===== config.mk =====
export PLATFORM = ihp-sg13g2
export DESIGN_NAME = gb_timer_array
export DESIGN_NICKNAME = d
export VERILOG_FILES = /design/src/rtl/gb_timer_pkg.sv /design/src/rtl/gb_timer_channel.sv /design/src/rtl/gb_timer_array.sv
export SDC_FILE = /design/constraint.sdc
export NUM_CORES = 1
export LEC_CHECK = 0
export BUFFER_PORTS_ARGS = -buffer_cell sg13g2_buf_1
export CAP_MARGIN = 20
export CORE_AREA = 18 18 174 177
export DETAILED_ROUTE_END_ITERATION = 7
export DIE_AREA = 0 0 192 195
export PLACE_DENSITY = 0.54
export SLEW_MARGIN = 20
export SYNTH_ARGS = -nofsm -noshare
export SYNTH_HDL_FRONTEND = slang
export SYNTH_HIERARCHICAL = 1
export SYNTH_SLANG_ARGS = --single-unit
export TNS_END_PERCENT = 30

===== constraint.sdc =====
create_clock -name clk -period 2.05 [get_ports clk]
set_input_delay 0.3075 -clock clk [delete_from_list [all_inputs] [get_ports clk]]
set_output_delay 0.3075 -clock clk [all_outputs]
set_load 0.03 [all_outputs]

===== src/rtl/gb_timer_pkg.sv =====
// Shared types and helpers for the multi-channel DMG-style timer array.
// Optional cascade feature: GB_TIMER_CASCADE_EN (see gb_timer_array.sv).
package gb_timer_pkg;

  // TAC register contents, bit 4 down to bit 0.
  typedef struct packed {
    logic       casc;
    logic       oneshot;
    logic       en;
    logic [1:0] sel;
  } tac_t;

  // Per-channel state: IDLE/COUNT follow TAC.en, OVF is the cycle TIMA reads 00,
  // RELOAD is the cycle TIMA holds TMA and the IRQ pulse is raised.
  typedef enum logic [1:0] {
    ST_IDLE   = 2'd0,
    ST_COUNT  = 2'd1,
    ST_OVF    = 2'd2,
    ST_RELOAD = 2'd3
  } ch_state_e;

  // Offsets from BASE_ADDR; channel i adds 3*i to the TIMA/TMA/TAC offsets.
  localparam logic [15:0] OFS_DIV  = 16'd0;
  localparam logic [15:0] OFS_TIMA = 16'd1;
  localparam logic [15:0] OFS_TMA  = 16'd2;
  localparam logic [15:0] OFS_TAC  = 16'd3;

  // System-counter bit watched by a channel for a given TAC.sel.
  function automatic logic tap_sel(input logic [1:0] sel, input logic [15:0] sys);
    logic [3:0] idx;
    case (sel)
      2'b00:   idx = 4'd9;
      2'b01:   idx = 4'd3;
      2'b10:   idx = 4'd5;
      default: idx = 4'd7;
    endcase
    return sys[idx];
  endfunction

endpackage


===== src/rtl/gb_timer_channel.sv =====
// One timer channel: TIMA/TMA/TAC registers, falling-edge tick detector and the
// overflow -> reload sequence. state_o exposes the channel FSM for debug and is
// used by the top to build the IRQ pulse and the cascade tick.
module gb_timer_channel
  import gb_timer_pkg::*;
#(
  parameter bit CASC_OK = 1'b0  // channel may take its tick from the previous channel
) (
  input  logic        clk,
  input  logic        reset_n,
  input  logic [15:0] sys_i,
  input  logic        wr_tima_i,
  input  logic        wr_tma_i,
  input  logic        wr_tac_i,
  input  logic [7:0]  wdata_i,
  input  logic        casc_tick_i,
  output logic [7:0]  tima_o,
  output logic [7:0]  tma_o,
  output logic [4:0]  tac_o,
  output logic [1:0]  state_o
);

  logic [7:0] tima_q, tima_d;
  logic [7:0] tma_q, tma_d;
  tac_t       tac_q, tac_d;
  logic       edge_q;
  ch_state_e  state_q, state_d;
  logic       sig;
  logic       tick;

  // Tick source: the gated tap falls (this also catches the DIV-clear and
  // TAC-change glitches), or in cascade mode the previous channel's reload.
  always_comb begin
    sig  = tac_q.en & tap_sel(tac_q.sel, sys_i);
    tick = edge_q & ~sig;
    if (CASC_OK && tac_q.casc) begin
      tick = tac_q.en & casc_tick_i;
    end
  end

  // Register writes, counting and the OVF/RELOAD sequence.
  always_comb begin
    tma_d   = wr_tma_i ? wdata_i : tma_q;
    tac_d   = tac_q;
    tima_d  = tima_q;
    state_d = state_q;
    if (wr_tac_i) begin
      tac_d = tac_t'(wdata_i[4:0]);
      if (!CASC_OK) begin
        tac_d.casc = 1'b0;
      end
    end
    case (state_q)
      ST_OVF: begin
        if (wr_tima_i) begin
          // CPU write in the overflow cycle cancels reload and IRQ.
          tima_d  = wdata_i;
          state_d = tac_d.en ? ST_COUNT : ST_IDLE;
        end else begin
          // Reload takes TMA including a TMA write in this same cycle.
          tima_d  = tma_d;
          state_d = ST_RELOAD;
          if (tac_d.oneshot) begin
            tac_d.en = 1'b0;
          end
        end
      end
      ST_RELOAD: begin
        // TIMA keeps tracking TMA; a TIMA write here is dropped.
        tima_d  = tma_d;
        state_d = tac_d.en ? ST_COUNT : ST_IDLE;
      end
      default: begin
        state_d = tac_d.en ? ST_COUNT : ST_IDLE;
        if (wr_tima_i) begin
          tima_d = wdata_i;
        end else if (tick) begin
          if (tima_q == 8'hFF) begin
            tima_d  = 8'h00;
            state_d = ST_OVF;
          end else begin
            tima_d = tima_q + 8'd1;
          end
        end
      end
    endcase
  end

  // Channel state register.
  always_ff @(posedge clk or negedge reset_n) begin
    if (!reset_n) begin
      tima_q  <= 8'h00;
      tma_q   <= 8'h00;
      tac_q   <= '0;
      edge_q  <= 1'b0;
      state_q <= ST_IDLE;
    end else begin
      tima_q  <= tima_d;
      tma_q   <= tma_d;
      tac_q   <= tac_d;
      edge_q  <= sig;
      state_q <= state_d;
    end
  end

  assign tima_o  = tima_q;
  assign tma_o   = tma_q;
  assign tac_o   = tac_q;
  assign state_o = state_q;

endmodule


===== src/rtl/gb_timer_array.sv =====
// Timer array: shared 16-bit system counter (DIV) feeding NUM_CH TIMA/TMA/TAC
// channels on the CPU I/O bus. Channel i registers sit at BASE_ADDR+1+3i..+3+3i.
// Define GB_TIMER_CASCADE_EN to let channel i>=1 count reloads of channel i-1.
module gb_timer_array
  import gb_timer_pkg::*;
#(
  parameter int          NUM_CH    = 2,
  parameter logic [15:0] BASE_ADDR = 16'hFF04
) (
  input  logic              clk,
  input  logic              reset_n,
  input  logic [7:0]        data_i,
  input  logic [15:0]       addr,
  input  logic              wren,
  output logic [7:0]        data_o,
  output logic [NUM_CH-1:0] irq_timer
);

  logic [15:0]       sys_q, sys_d;
  logic [15:0]       ofs;
  logic [7:0]        tima [NUM_CH];
  logic [7:0]        tma  [NUM_CH];
  logic [4:0]        tac  [NUM_CH];
  logic [1:0]        st   [NUM_CH];
  logic [NUM_CH-1:0] reload;

  assign ofs = addr - BASE_ADDR;

  // Free-running system counter; any DIV write restarts it from zero.
  always_comb begin
    sys_d = sys_q + 16'd1;
    if (wren && (ofs == OFS_DIV)) begin
      sys_d = 16'h0000;
    end
  end

  // System counter register.
  always_ff @(posedge clk or negedge reset_n) begin
    if (!reset_n) begin
      sys_q <= 16'h0000;
    end else begin
      sys_q <= sys_d;
    end
  end

  for (genvar i = 0; i < NUM_CH; i++) begin : g_ch
    localparam logic [15:0] CH_OFS = 16'(3 * i);
    logic casc_tick;
`ifdef GB_TIMER_CASCADE_EN
    localparam bit CASC_OK = (i > 0);
    if (i > 0) begin : g_casc
      assign casc_tick = reload[i-1];
    end else begin : g_head
      assign casc_tick = 1'b0;
    end
`else
    localparam bit CASC_OK = 1'b0;
    assign casc_tick = 1'b0;
`endif

    gb_timer_channel #(
      .CASC_OK(CASC_OK)
    ) u_ch (
      .clk        (clk),
      .reset_n    (reset_n),
      .sys_i      (sys_q),
      .wr_tima_i  (wren && (ofs == OFS_TIMA + CH_OFS)),
      .wr_tma_i   (wren && (ofs == OFS_TMA + CH_OFS)),
      .wr_tac_i   (wren && (ofs == OFS_TAC + CH_OFS)),
      .wdata_i    (data_i),
      .casc_tick_i(casc_tick),
      .tima_o     (tima[i]),
      .tma_o      (tma[i]),
      .tac_o      (tac[i]),
      .state_o    (st[i])
    );

    // The reload cycle is the IRQ cycle and the cascade trigger.
    assign reload[i] = (st[i] == ST_RELOAD);
  end

  assign irq_timer = reload;

  // Combinational read mux; anything not decoded reads as FF.
  always_comb begin
    data_o = 8'hFF;
    if (ofs == OFS_DIV) begin
      data_o = sys_q[15:8];
    end
    for (int i = 0; i < NUM_CH; i++) begin
      if (ofs == OFS_TIMA + 16'(3 * i)) data_o = tima[i];
      if (ofs == OFS_TMA + 16'(3 * i))  data_o = tma[i];
      if (ofs == OFS_TAC + 16'(3 * i))  data_o = {3'b111, tac[i]};
    end
  end

endmodule


==> metrics.md, run 1 <==
| Metric | Value |
|---|---|
| Drt first-iter violations | `154` |
| Cell family with most CP delay | `buffers and inverters` |
| Detailed Route WL | `15,900 µm` |
| Max-Cap Viols | `0` |
| Die height | `195 µm` |
| Final Hold Viols | `0` |
| Core Footprint | `0.0241 mm²` |
| DR vias/cell | `6.51` |
| Total number of vias | `3,543` |
| Clock net sink count | `62` |
| Post-Syn Nets | `489` |
| CTS tree | `done` |
| Post CTS Setup Buffer Count | `0` |
| # IOs | `37` |
| Wire per inst | `29.2 µm` |
| Initial Util | `29.6%` |
| First-pass GRT wire length | `25,200 µm` |
| Detail Route Antenna Nets | `0` |
| Max frequency | `531 MHz` |
| Crit path DAT | `1.58 ns` |
| Uppermost layer routed | `Metal4` |
| Hold_ws | `0.276 ns` |
| Post-place setup slack | `0.0775 ns` |
| Share of layout cells above drive strength 1 | `9.19%` |
| Crit share post-route | `91.9%` |
| PnR worst setup slack | `0.165 ns` |
| Failing checks | `fanout limit` |
| CTS Buf Count | `17` |
| Clk pin slew, worst setup/hold paths | `0.03 ns` |
| Slew @ Worst Pin | `0.486 ns` |
| Total gr overflow | `0` |
| Critical path endpoint category | `primary output` |
| Required time of the critical path | `1.74 ns` |
| Outcome | `complete, but fails checks` |
| ANT cells | `0` |
| Commonest non-fill, non-tap cells in the layout | `69 x buf_1, 62 x dfrbpq_1, 36 x nand2b_1, 31 x a21oi_1` |
| Buffers & Inverters on Critical Path | `4` |
| Std-Cell Rows | `41` |
| Total die area | `0.0374 mm²` |
| Minimum clock period | `1.88 ns` |
| Total power | `0.00345 W` |
| Max-fanout violation count | `1` |
| CP Max Fanout | `6` |
| Final setup viols | `0` |
| Clk root buf | `buf_8` |
| GP Congestion | `0.484` |
| Hold Path Class | `in -> reg` |
| DR pass1 iterations | `4` |
| RSZ-0062 raised after global routing | `true` |
| Crit path kind | `in -> out` |
| Slowest CP cell | `a221oi_1` |
| Worst IR Drop VDD | `6.56 mV` |
| Crit start category | `input pin` |
| Clock Latency Late Sink | `0.29 ns` |
| # Taps | `0` |
| CP max stage delay | `0.21 ns` |
| Die width | `192 µm` |
| H-tree depth | `4` |
| Fill count | `1,582` |
| Commonest non-fill, non-tap cell in the layout | `buf_1` |
| Area grow syn2layout | `16.9%` |
| Cells after Synth | `462` |
| Largest net degree at the start of global routing | `17` |
| Final Slew Violations | `0` |
| Hpwl dp | `12,700 µm` |
| Metal4 Wirelength | `297 µm` |
| Max-slew headroom | `80.6%` |
| Worst path cell trace | `buf_1 -> o21ai_1 -> nand3_1 -> nor2_2 -> buf_1 -> buf_1 -> nand2b_1 -> a221oi_1 -> buf_2` |
| Syn avg cell area | `15.4 µm²` |
| Synth warn | `5` |
| Global-route usage over all layers | `5.92%` |
| # DRC | `0` |
| Leak | `1020 nW` |
| Initial antenna violation count | `0` |
| Length of routed wiring on Metal2 | `8310 µm` |
| Clk_skew | `0.00334 ns` |
| Critical path's most frequent cell | `buf_1` |
| I/O Buffers | `36` |
| Pwr/cell area | `413 mW/mm²` |
| Final #Nets | `571` |
| Cell area after synthesis | `0.00714 mm²` |
| Clock buffer depth | `2` |
| Number of global-route vias before repair | `3,729` |
| Routed Metal3 length | `7270 µm` |
## stage by stage
stage | utilization (%) | TNS, ns | cells | instance area, µm²
2_1_floorplan | - | 0 | 462 | 7140
3_3_place_gp | 31.4 | 0 | 525 | 7570
3_5_place_dp | 31.4 | 0 | 525 | 7570
4_1_cts | 34.5 | 0 | 544 | 8330
5_1_grt | 34.6 | -0.0000918 | 544 | 8340
6_report | 34.6 | 0 | 544 | 8340
## sequential cells by signal, indices dropped and copies added (netlist names)
signal,cells
g_ch.u_ch/tima_o,16
g_ch.u_ch/tma_o,16
sys_q,16
g_ch.u_ch/tac_o,8
g_ch.u_ch/state_o,4
g_ch.u_ch/edge_q,2
## metal layers
layer,track usage [%],vias up
Metal5,0,-
Metal3,9.67,56
Metal4,0,0
Metal1,-,1837
Metal2,14.5,1650
## final cells by class
cell class / count / area [µm²] / area share [%]
Sequential cell: 62 / 3040 / 36.4
Inverter: 25 / 136 / 1.63
Clock buffer: 17 / 749 / 8.98
Multi-Input combinational cell: 354 / 3770 / 45.1
Clock inverter: 2 / 10.9 / 0.130
Timing Repair Buffer: 82 / 630 / 7.55
Tie cell: 2 / 14.5 / 0.174
## worst paths after layout
check / start / to / slack (ns) / cells after the start
setup / recovery: addr[2] / data_o[4] / 0.17 / 9
hold / removal: data_i[5] / g_ch[1].u_ch/tma_o[5] / 0.28 / 2
setup reg to reg: g_ch[1].u_ch/tac_o[1] / g_ch[1].u_ch/tima_o[7] / 0.64 / 5
hold reg to reg: g_ch[1].u_ch/tima_o[5] / g_ch[1].u_ch/tima_o[5] / 0.31 / 2
max in group asynchronous: reset_n / sys_q[13] / 1.27 / 3
min in group asynchronous: reset_n / sys_q[2] / 0.39 / 1
## power by group
group / internal (W) / switching, W / total (W)
Combinational: 0.0000521 / 0.0000813 / 0.000133
Sequential: 0.00168 / 0.0000209 / 0.00170
Clock: 0.00117 / 0.000446 / 0.00161
## timing repair
action                     CTS  global route
setup endpoints to repair    0             5
hold buffers                 0             0
gates resized for setup      0             5
Power figures use the tool's default switching activity.
==> run 2: changes to the inputs <==
--- a/config.mk
+++ b/config.mk
@@ -5,12 +5,13 @@
 export SDC_FILE = /design/constraint.sdc
 export NUM_CORES = 1
 export LEC_CHECK = 0
+export ABC_CLOCK_PERIOD_IN_PS = 2050
 export BUFFER_PORTS_ARGS = -buffer_cell sg13g2_buf_1
 export CAP_MARGIN = 20
 export CORE_AREA = 18 18 174 177
 export DETAILED_ROUTE_END_ITERATION = 7
 export DIE_AREA = 0 0 192 195
-export PLACE_DENSITY = 0.54
+export PLACE_DENSITY = 0.42
 export SLEW_MARGIN = 20
 export SYNTH_ARGS = -nofsm -noshare
 export SYNTH_HDL_FRONTEND = slang
==> run 2 against run 1 <==
  * The run still ends with fanout limit unresolved
  * Flip-flop and latch count stayed put
  * Core utilization is 0.11 points lower
  * Sequential power hardly changed
  * Setup slack worse by 0.016 ns
  * Die area stayed put
  * Global-route usage is 0.16 points higher
  * Critical path depth stayed put
  * Critical endpoint is now data_o[1]
  * Largest power group unchanged
==> metrics.md, run 2 (synthesis results as in run 1) <==
| Metric | Value |
|---|---|
| Outcome | `complete, but fails checks` |
| Failing checks | `fanout limit` |
| Initial antenna violation count | `0 (unchanged)` |
| Global-route usage over all layers | `6.07% (+0.16 points)` |
| Die height | `195 µm (unchanged)` |
| Clk_skew | `0.00578 ns (+0.00243 ns)` |
| Final #Nets | `571 (unchanged)` |
| # IOs | `37 (unchanged)` |
| Clock buffer depth | `2 (unchanged)` |
| Minimum clock period | `1.90 ns (+0.0164 ns)` |
| Share of layout cells above drive strength 1 | `8.09% (-1.1 points)` |
| Slew @ Worst Pin | `0.343 ns (-0.142 ns)` |
| NetSw | `0.000558 W (+1.8%)` |
| Max-slew headroom | `86.3% (+5.7 points)` |
| Metal4 Usage GRT | `0% (unchanged)` |
| DR pass1 iterations | `4 (unchanged)` |
| Fraction of power consumed by sequential logic | `49.1% (-0.2 points)` |
| Wire per inst | `30.8 µm (+5.6%)` |
| Initial Util | `29.6% (unchanged)` |
| Total die area | `0.0374 mm² (unchanged)` |
| Hold_ws | `0.270 ns (-0.00593 ns)` |
| Cell family with most CP delay | `simple AND/OR/NAND/NOR gates` |
| Clock net sink count | `62 (unchanged)` |
| DR vias/cell | `6.54 (+0.40%)` |
| Clock power frac | `47.0% (about the same)` |
| Die width | `192 µm (unchanged)` |
| GR Util Metal2 | `13.6% (-0.88 points)` |
| # DRC | `0 (unchanged)` |
| First-pass GRT wire length | `25,100 µm (-0.35%)` |
| RSZ-0062 raised after global routing | `false` |
| Final Hold Viols | `0 (unchanged)` |
| Buffers & Inverters on Critical Path | `4 (unchanged)` |
| Routed Metal3 length | `8260 µm (+14%)` |
| Commonest non-fill, non-tap cell in the layout | `buf_1` |
| Crit path kind | `in -> out` |
| Crit start category | `input pin` |
| GP Congestion | `0.476 (-1.5%)` |
| Core Footprint | `0.0241 mm² (unchanged)` |
| Final setup viols | `0 (unchanged)` |
| Clk pin slew, worst setup/hold paths | `0.03 ns (about the same)` |
| Total number of vias | `3,557 (+0.40%)` |
| Metal4 Wirelength | `352 µm (+19%)` |
| ANT cells | `0 (unchanged)` |
| Length of routed wiring on Metal2 | `8150 µm (-1.9%)` |
| CTS Buf Count | `17 (unchanged)` |
| Std-Cell Rows | `41 (unchanged)` |
| Net Sw Frac | `16.1% (+0.25 points)` |
| CP max stage delay | `0.26 ns (+0.05 ns)` |
| Total gr overflow | `0 (unchanged)` |
| Area grow syn2layout | `16.5%` |
| Commonest non-fill, non-tap cells in the layout | `75 x buf_1, 62 x dfrbpq_1, 36 x nand2b_1, 31 x a21oi_1` |
| Gr busiest metal | `Metal2` |
| Fill count | `1,559 (-1.5%)` |
| Max-Cap Viols | `0 (unchanged)` |
| Drt first-iter violations | `205 (+33%)` |
| Largest net degree at the start of global routing | `17 (unchanged)` |
| Leak | `1030 nW (+0.72%)` |
| Hold Path Class | `in -> async` |
| Required time of the critical path | `1.74 ns (about the same)` |
| Max frequency | `526 MHz (-0.86%)` |
| Hold Buf Count CTS | `0 (unchanged)` |
| Final Util | `34.5% (-0.11 points)` |
| Crit path DAT | `1.59 ns (about the same)` |
| Comb pwr share | `3.9% (about the same)` |
| Critical path's most frequent cell | `buf_1` |
| Worst path cell trace | `buf_1 -> nand2_1 -> or4_1 -> nor2_2 -> buf_1 -> buf_1 -> and2_2 -> a221oi_1 -> buf_1` |
| Metal3 Use GR | `10.9% (+1.3 points)` |
| Number of global-route vias before repair | `3,620 (-2.9%)` |
| H-tree depth | `4 (unchanged)` |
| Hpwl dp | `13,500 µm (+6.0%)` |
| Worst IR Drop VDD | `8.31 mV (+27%)` |
| CP Max Fanout | `7 (+1)` |
| Slowest CP cell | `or4_1` |
| Detailed Route WL | `16,800 µm (+5.6%)` |
| Crit share post-route | `92.7% (+0.80 points)` |
| I/O Buffers | `36 (unchanged)` |
| Pwr/cell area | `415 mW/mm² (+0.58%)` |
| CTS tree | `done` |
| Critical path endpoint category | `primary output` |
| Detail Route Antenna Nets | `0 (unchanged)` |
| Clk root buf | `buf_8` |
| Cell-internal power | `0.00290 W (about the same)` |
| Final Slew Violations | `0 (unchanged)` |
| Setup TNS | `0 ns (unchanged)` |
| Clock Latency Late Sink | `0.29 ns (about the same)` |
| Max-fanout violation count | `1 (unchanged)` |
| # Taps | `0 (unchanged)` |
-- run 2: cell types whose count changed in the layout (fill, tap and decap cells not counted) --
cell,delta
and2_1,-1
and2_2,+1
buf_1,+6
buf_2,-5
buf_4,-1
nor4_1,+1
nor4_2,-1
-- run 2: layout make-up --
cell class	count	area (µm²)	area share [%]
repair buffers	82	613	7.37
multi-input cells	354	3760	45.2
inverters	25	136	1.64
clock buffers	17	749	9.01
tie cells	2	14.5	0.174
flip-flops and latches	62	3040	36.5
clock inverters	2	10.9	0.131
-- run 2: path summary, 6_finish.rpt --
path                                             start                      to  slack (ns)  cells past startpoint
worst max-delay path                          addr[14]               data_o[1]        0.15                      9
worst min-delay path                           reset_n  g_ch[1].u_ch/tima_o[6]        0.27                      1
worst max register to register  g_ch[1].u_ch/tima_o[1]  g_ch[1].u_ch/tima_o[7]        0.69                      5
worst min register to register                sys_q[0]                sys_q[0]        0.32                      1
max in group asynchronous                      reset_n               sys_q[11]        1.30                      3
min in group clk                             data_i[5]   g_ch[1].u_ch/tma_o[5]        0.27                      2
-- run 2: worst register-to-register path, stage delays in order (launching register included) --
cell,delay (ns)
dfrbpq_1,0.26
nand4_1,0.29
nor3_1,0.31
nand4_1,0.17
a221oi_1,0.16
a21oi_1,0.05
-- run 2: through the flow --
stage	cells	power (W)	area, µm²	setup slack, ns
floorplan	462	0.00178	7140	0.171
global placement	525	0.00185	7560	0.0686
detailed placement	525	0.00185	7560	0.0835
CTS	544	0.00348	8320	0.0881
global route	544	0.00355	8320	0.00622
finish	544	0.00346	8320	0.149
-- run 2: repair_timing --
| item | in CTS | in global routing |
|---|---|---|
| setup endpoints to repair | 0 | 6 |
| hold endpoints to repair | 0 | 0 |
| resized for setup | 0 | 1 |
| setup buffers | 0 | 0 |
-- run 2: power groups by stage --
stage	combinational [W]	clock (W)	sequential, W
floorplan	0.0000707	0	0.00170
global placement	0.000135	0	0.00171
detailed placement	0.000135	0	0.00171
CTS	0.000136	0.00165	0.00170
global route	0.000150	0.00170	0.00170
finish	0.000134	0.00163	0.00170
-- run 2: per-layer routing --
layer	share of wire [%]	vias to the layer above
Metal5	0	-
Metal4	2.1	0
Metal3	49	60
Metal2	49	1668
Metal1	-	1829
==> run 3: changes to the inputs <==
--- a/config.mk
+++ b/config.mk
@@ -8,10 +8,11 @@
 export ABC_CLOCK_PERIOD_IN_PS = 2050
 export BUFFER_PORTS_ARGS = -buffer_cell sg13g2_buf_1
 export CAP_MARGIN = 20
-export CORE_AREA = 18 18 174 177
+export CORE_AREA = 18 18 162 165
 export DETAILED_ROUTE_END_ITERATION = 7
-export DIE_AREA = 0 0 192 195
-export PLACE_DENSITY = 0.42
+export DIE_AREA = 0 0 180 183
+export PLACE_DENSITY = 0.49
+export SKIP_LAST_GASP = 1
 export SLEW_MARGIN = 20
 export SYNTH_ARGS = -nofsm -noshare
 export SYNTH_HDL_FRONTEND = slang
==> run 3 against run 2 <==
  * Cell area is essentially flat
  * Flip-flop and latch count is the same
  * Largest power group unchanged
  * The flow still finishes with violations (fanout limit)
  * Sequential share of layout area is essentially flat
  * Power shrank 0.35%
  * Wire length shrank 4.8%
  * Highest routed layer unchanged
  * Non-clock buffer count is the same
==> metrics.md, run 3 (synthesis results as in run 1) <==
| Metric | Value |
|---|---|
| Outcome | `complete, but fails checks` |
| Failing checks | `fanout limit` |
| # DRC | `0 (unchanged)` |
| Die height | `183 µm (-6.2%)` |
| DR vias/cell | `6.62 (+1.3%)` |
| GR Util Metal2 | `16.6% (+3.0 points)` |
| Clock net sink count | `62 (unchanged)` |
| Clk pin slew, worst setup/hold paths | `0.03 ns (about the same)` |
| Final Slew Violations | `0 (unchanged)` |
| Crit share post-route | `92.4% (-0.34 points)` |
| CTS Buf Count | `17 (unchanged)` |
| ANT cells | `0 (unchanged)` |
| Post-CTS sizing | `0 (unchanged)` |
| Total number of vias | `3,603 (+1.3%)` |
| CTS tree | `done` |
| Hold Buf Count CTS | `0 (unchanged)` |
| First-pass GRT wire length | `25,100 µm (about the same)` |
| Hold Path Class | `in -> reg` |
| Core Footprint | `0.0206 mm² (-14%)` |
| Hpwl dp | `12,700 µm (-5.7%)` |
| Final #Nets | `571 (unchanged)` |
| Pwr/cell area | `414 mW/mm² (-0.43%)` |
| GP Congestion | `0.504 (+5.9%)` |
| Drt first-iter violations | `184 (-10%)` |
| I/O Buffers | `36 (unchanged)` |
| Share of layout cells above drive strength 1 | `7.90% (-0.18 points)` |
| # Taps | `0 (unchanged)` |
| Die width | `180 µm (-6.3%)` |
| Critical path endpoint category | `primary output` |
| RSZ-0062 raised after global routing | `false` |
| Crit path kind | `in -> out` |
| Clk root buf | `buf_8` |
| Final setup viols | `0 (unchanged)` |
| Final Hold Viols | `0 (unchanged)` |
| Fill count | `1,281 (-18%)` |
| Max frequency | `528 MHz (+0.37%)` |
| Area grow syn2layout | `16.6% (about the same)` |
| Post-route cell area | `0.00833 mm² (about the same)` |
| Critical path's most frequent cell | `buf_1` |
| Crit path DAT | `1.59 ns (about the same)` |
| Worst IR Drop VDD | `10.2 mV (+23%)` |
| Total gr overflow | `0 (unchanged)` |
| CP Max Fanout | `8 (+1)` |
| Global-route usage over all layers | `6.85% (+0.78 points)` |
| Post CTS Setup Buffer Count | `0 (unchanged)` |
| H-tree depth | `4 (unchanged)` |
| Setup TNS | `0 ns (unchanged)` |
| Number of global-route vias before repair | `3,680 (+1.7%)` |
| Gr busiest metal | `Metal2` |
| Metal3 Use GR | `11.3% (+0.34 points)` |
| # IOs | `37 (unchanged)` |
| Commonest non-fill, non-tap cells in the layout | `75 x buf_1, 62 x dfrbpq_1, 36 x nand2b_1, 31 x a21oi_1` |
| Leak | `811 nW (-21%)` |
| Largest net degree at the start of global routing | `17 (unchanged)` |
| Required time of the critical path | `1.74 ns (about the same)` |
| Worst path cell trace | `buf_1 -> nand2_1 -> nor4_1 -> nand3_1 -> buf_1 -> o21ai_1 -> a221oi_1 -> buf_1` |
| FF/Latch Area | `0.00304 mm² (unchanged)` |
| Footprint of the multi-input gates | `0.00376 mm² (about the same)` |
| Slew @ Worst Pin | `0.484 ns (+0.141 ns)` |
| DR pass1 iterations | `4 (unchanged)` |
| Clock buffer depth | `2 (unchanged)` |
| Max-fanout violation count | `1 (unchanged)` |
| Detailed Route WL | `16,000 µm (-4.8%)` |
| Wire per inst | `29.3 µm (-4.8%)` |
| Total die area | `0.0329 mm² (-12%)` |
| Initial antenna violation count | `0 (unchanged)` |
| Placed inst area | `0.00756 mm² (about the same)` |
| Initial Util | `34.6% (+5.0 points)` |
| Clk_skew | `0.00375 ns (-0.00202 ns)` |
| Clock Latency Late Sink | `0.29 ns (about the same)` |
| Slowest CP cell | `nor4_1` |
| Max-slew headroom | `80.7% (-5.6 points)` |
| Minimum clock period | `1.89 ns (-0.00700 ns)` |
| Crit start category | `input pin` |
| Commonest non-fill, non-tap cell in the layout | `buf_1` |
| Detail Route Antenna Nets | `0 (unchanged)` |
| Max-Cap Viols | `0 (unchanged)` |
| CP max stage delay | `0.24 ns (-0.02 ns)` |
| Std-Cell Rows | `38 (-7.3%)` |
| Metal4 Usage GRT | `0.248% (+0.25 points)` |
run 3: final timing paths:
path                                              from                      end  slack [ns]  cells after the start
worst max-delay path                          addr[14]                data_o[2]        0.16                      8
worst min-delay path                         data_i[5]    g_ch[0].u_ch/tma_o[5]        0.28                      2
worst max register to register   g_ch[1].u_ch/tac_o[1]   g_ch[1].u_ch/tima_o[7]        0.65                      5
worst min register to register  g_ch[0].u_ch/tima_o[5]   g_ch[0].u_ch/tima_o[5]        0.31                      2
max in group asynchronous                      reset_n    g_ch[1].u_ch/tac_o[3]        1.17                      3
min in group asynchronous                      reset_n  g_ch[1].u_ch/state_o[1]        0.40                      1
run 3: per-stage QoR:
| step | hold WS, ns | utilization, % | worst slack (ns) | cells | power [W] |
|---|---|---|---|---|---|
| 3_5_place_dp | 0.305 | 36.7 | 0.0647 | 525 | 0.00184 |
| 2_1_floorplan | 0.278 | - | 0.171 | 462 | 0.00178 |
| 3_3_place_gp | 0.305 | 36.7 | 0.0903 | 525 | 0.00184 |
| 5_1_grt | 0.276 | 40.4 | 0.0166 | 544 | 0.00354 |
| 4_1_cts | 0.275 | 40.4 | 0.101 | 544 | 0.00347 |
| 6_report | 0.282 | 40.4 | 0.156 | 544 | 0.00344 |
run 3: power breakdown:
group          total, W  internal [W]  switching (W)
logic          0.000132     0.0000512      0.0000812
registers       0.00169       0.00168      0.0000175
clock network   0.00162       0.00117       0.000448
run 3: cell type report:
type / count / area share [%]
multi-input combinational: 354 / 45.1
clock inverter: 2 / 0.131
inverter: 25 / 1.63
sequential: 62 / 36.5
clock buffer: 17 / 9.00
timing repair buffer: 82 / 7.47
tie: 2 / 0.174
run 3: layer usage:
metal   up-vias  part of all wire (%)  wire, µm
Metal2     1702                    51      8100
Metal3       70                    47      7530
Metal1     1831                     -         -
Metal5        -                     0         0
Metal4        0                   2.0       320
run 3: critical path: cells and delay by family:
kind / cells / cell delay (ns)
AOI/OAI and AO/OA: 2 / 0.34
and+or+nand+nor: 3 / 0.52
buffers and inverters: 3 / 0.41
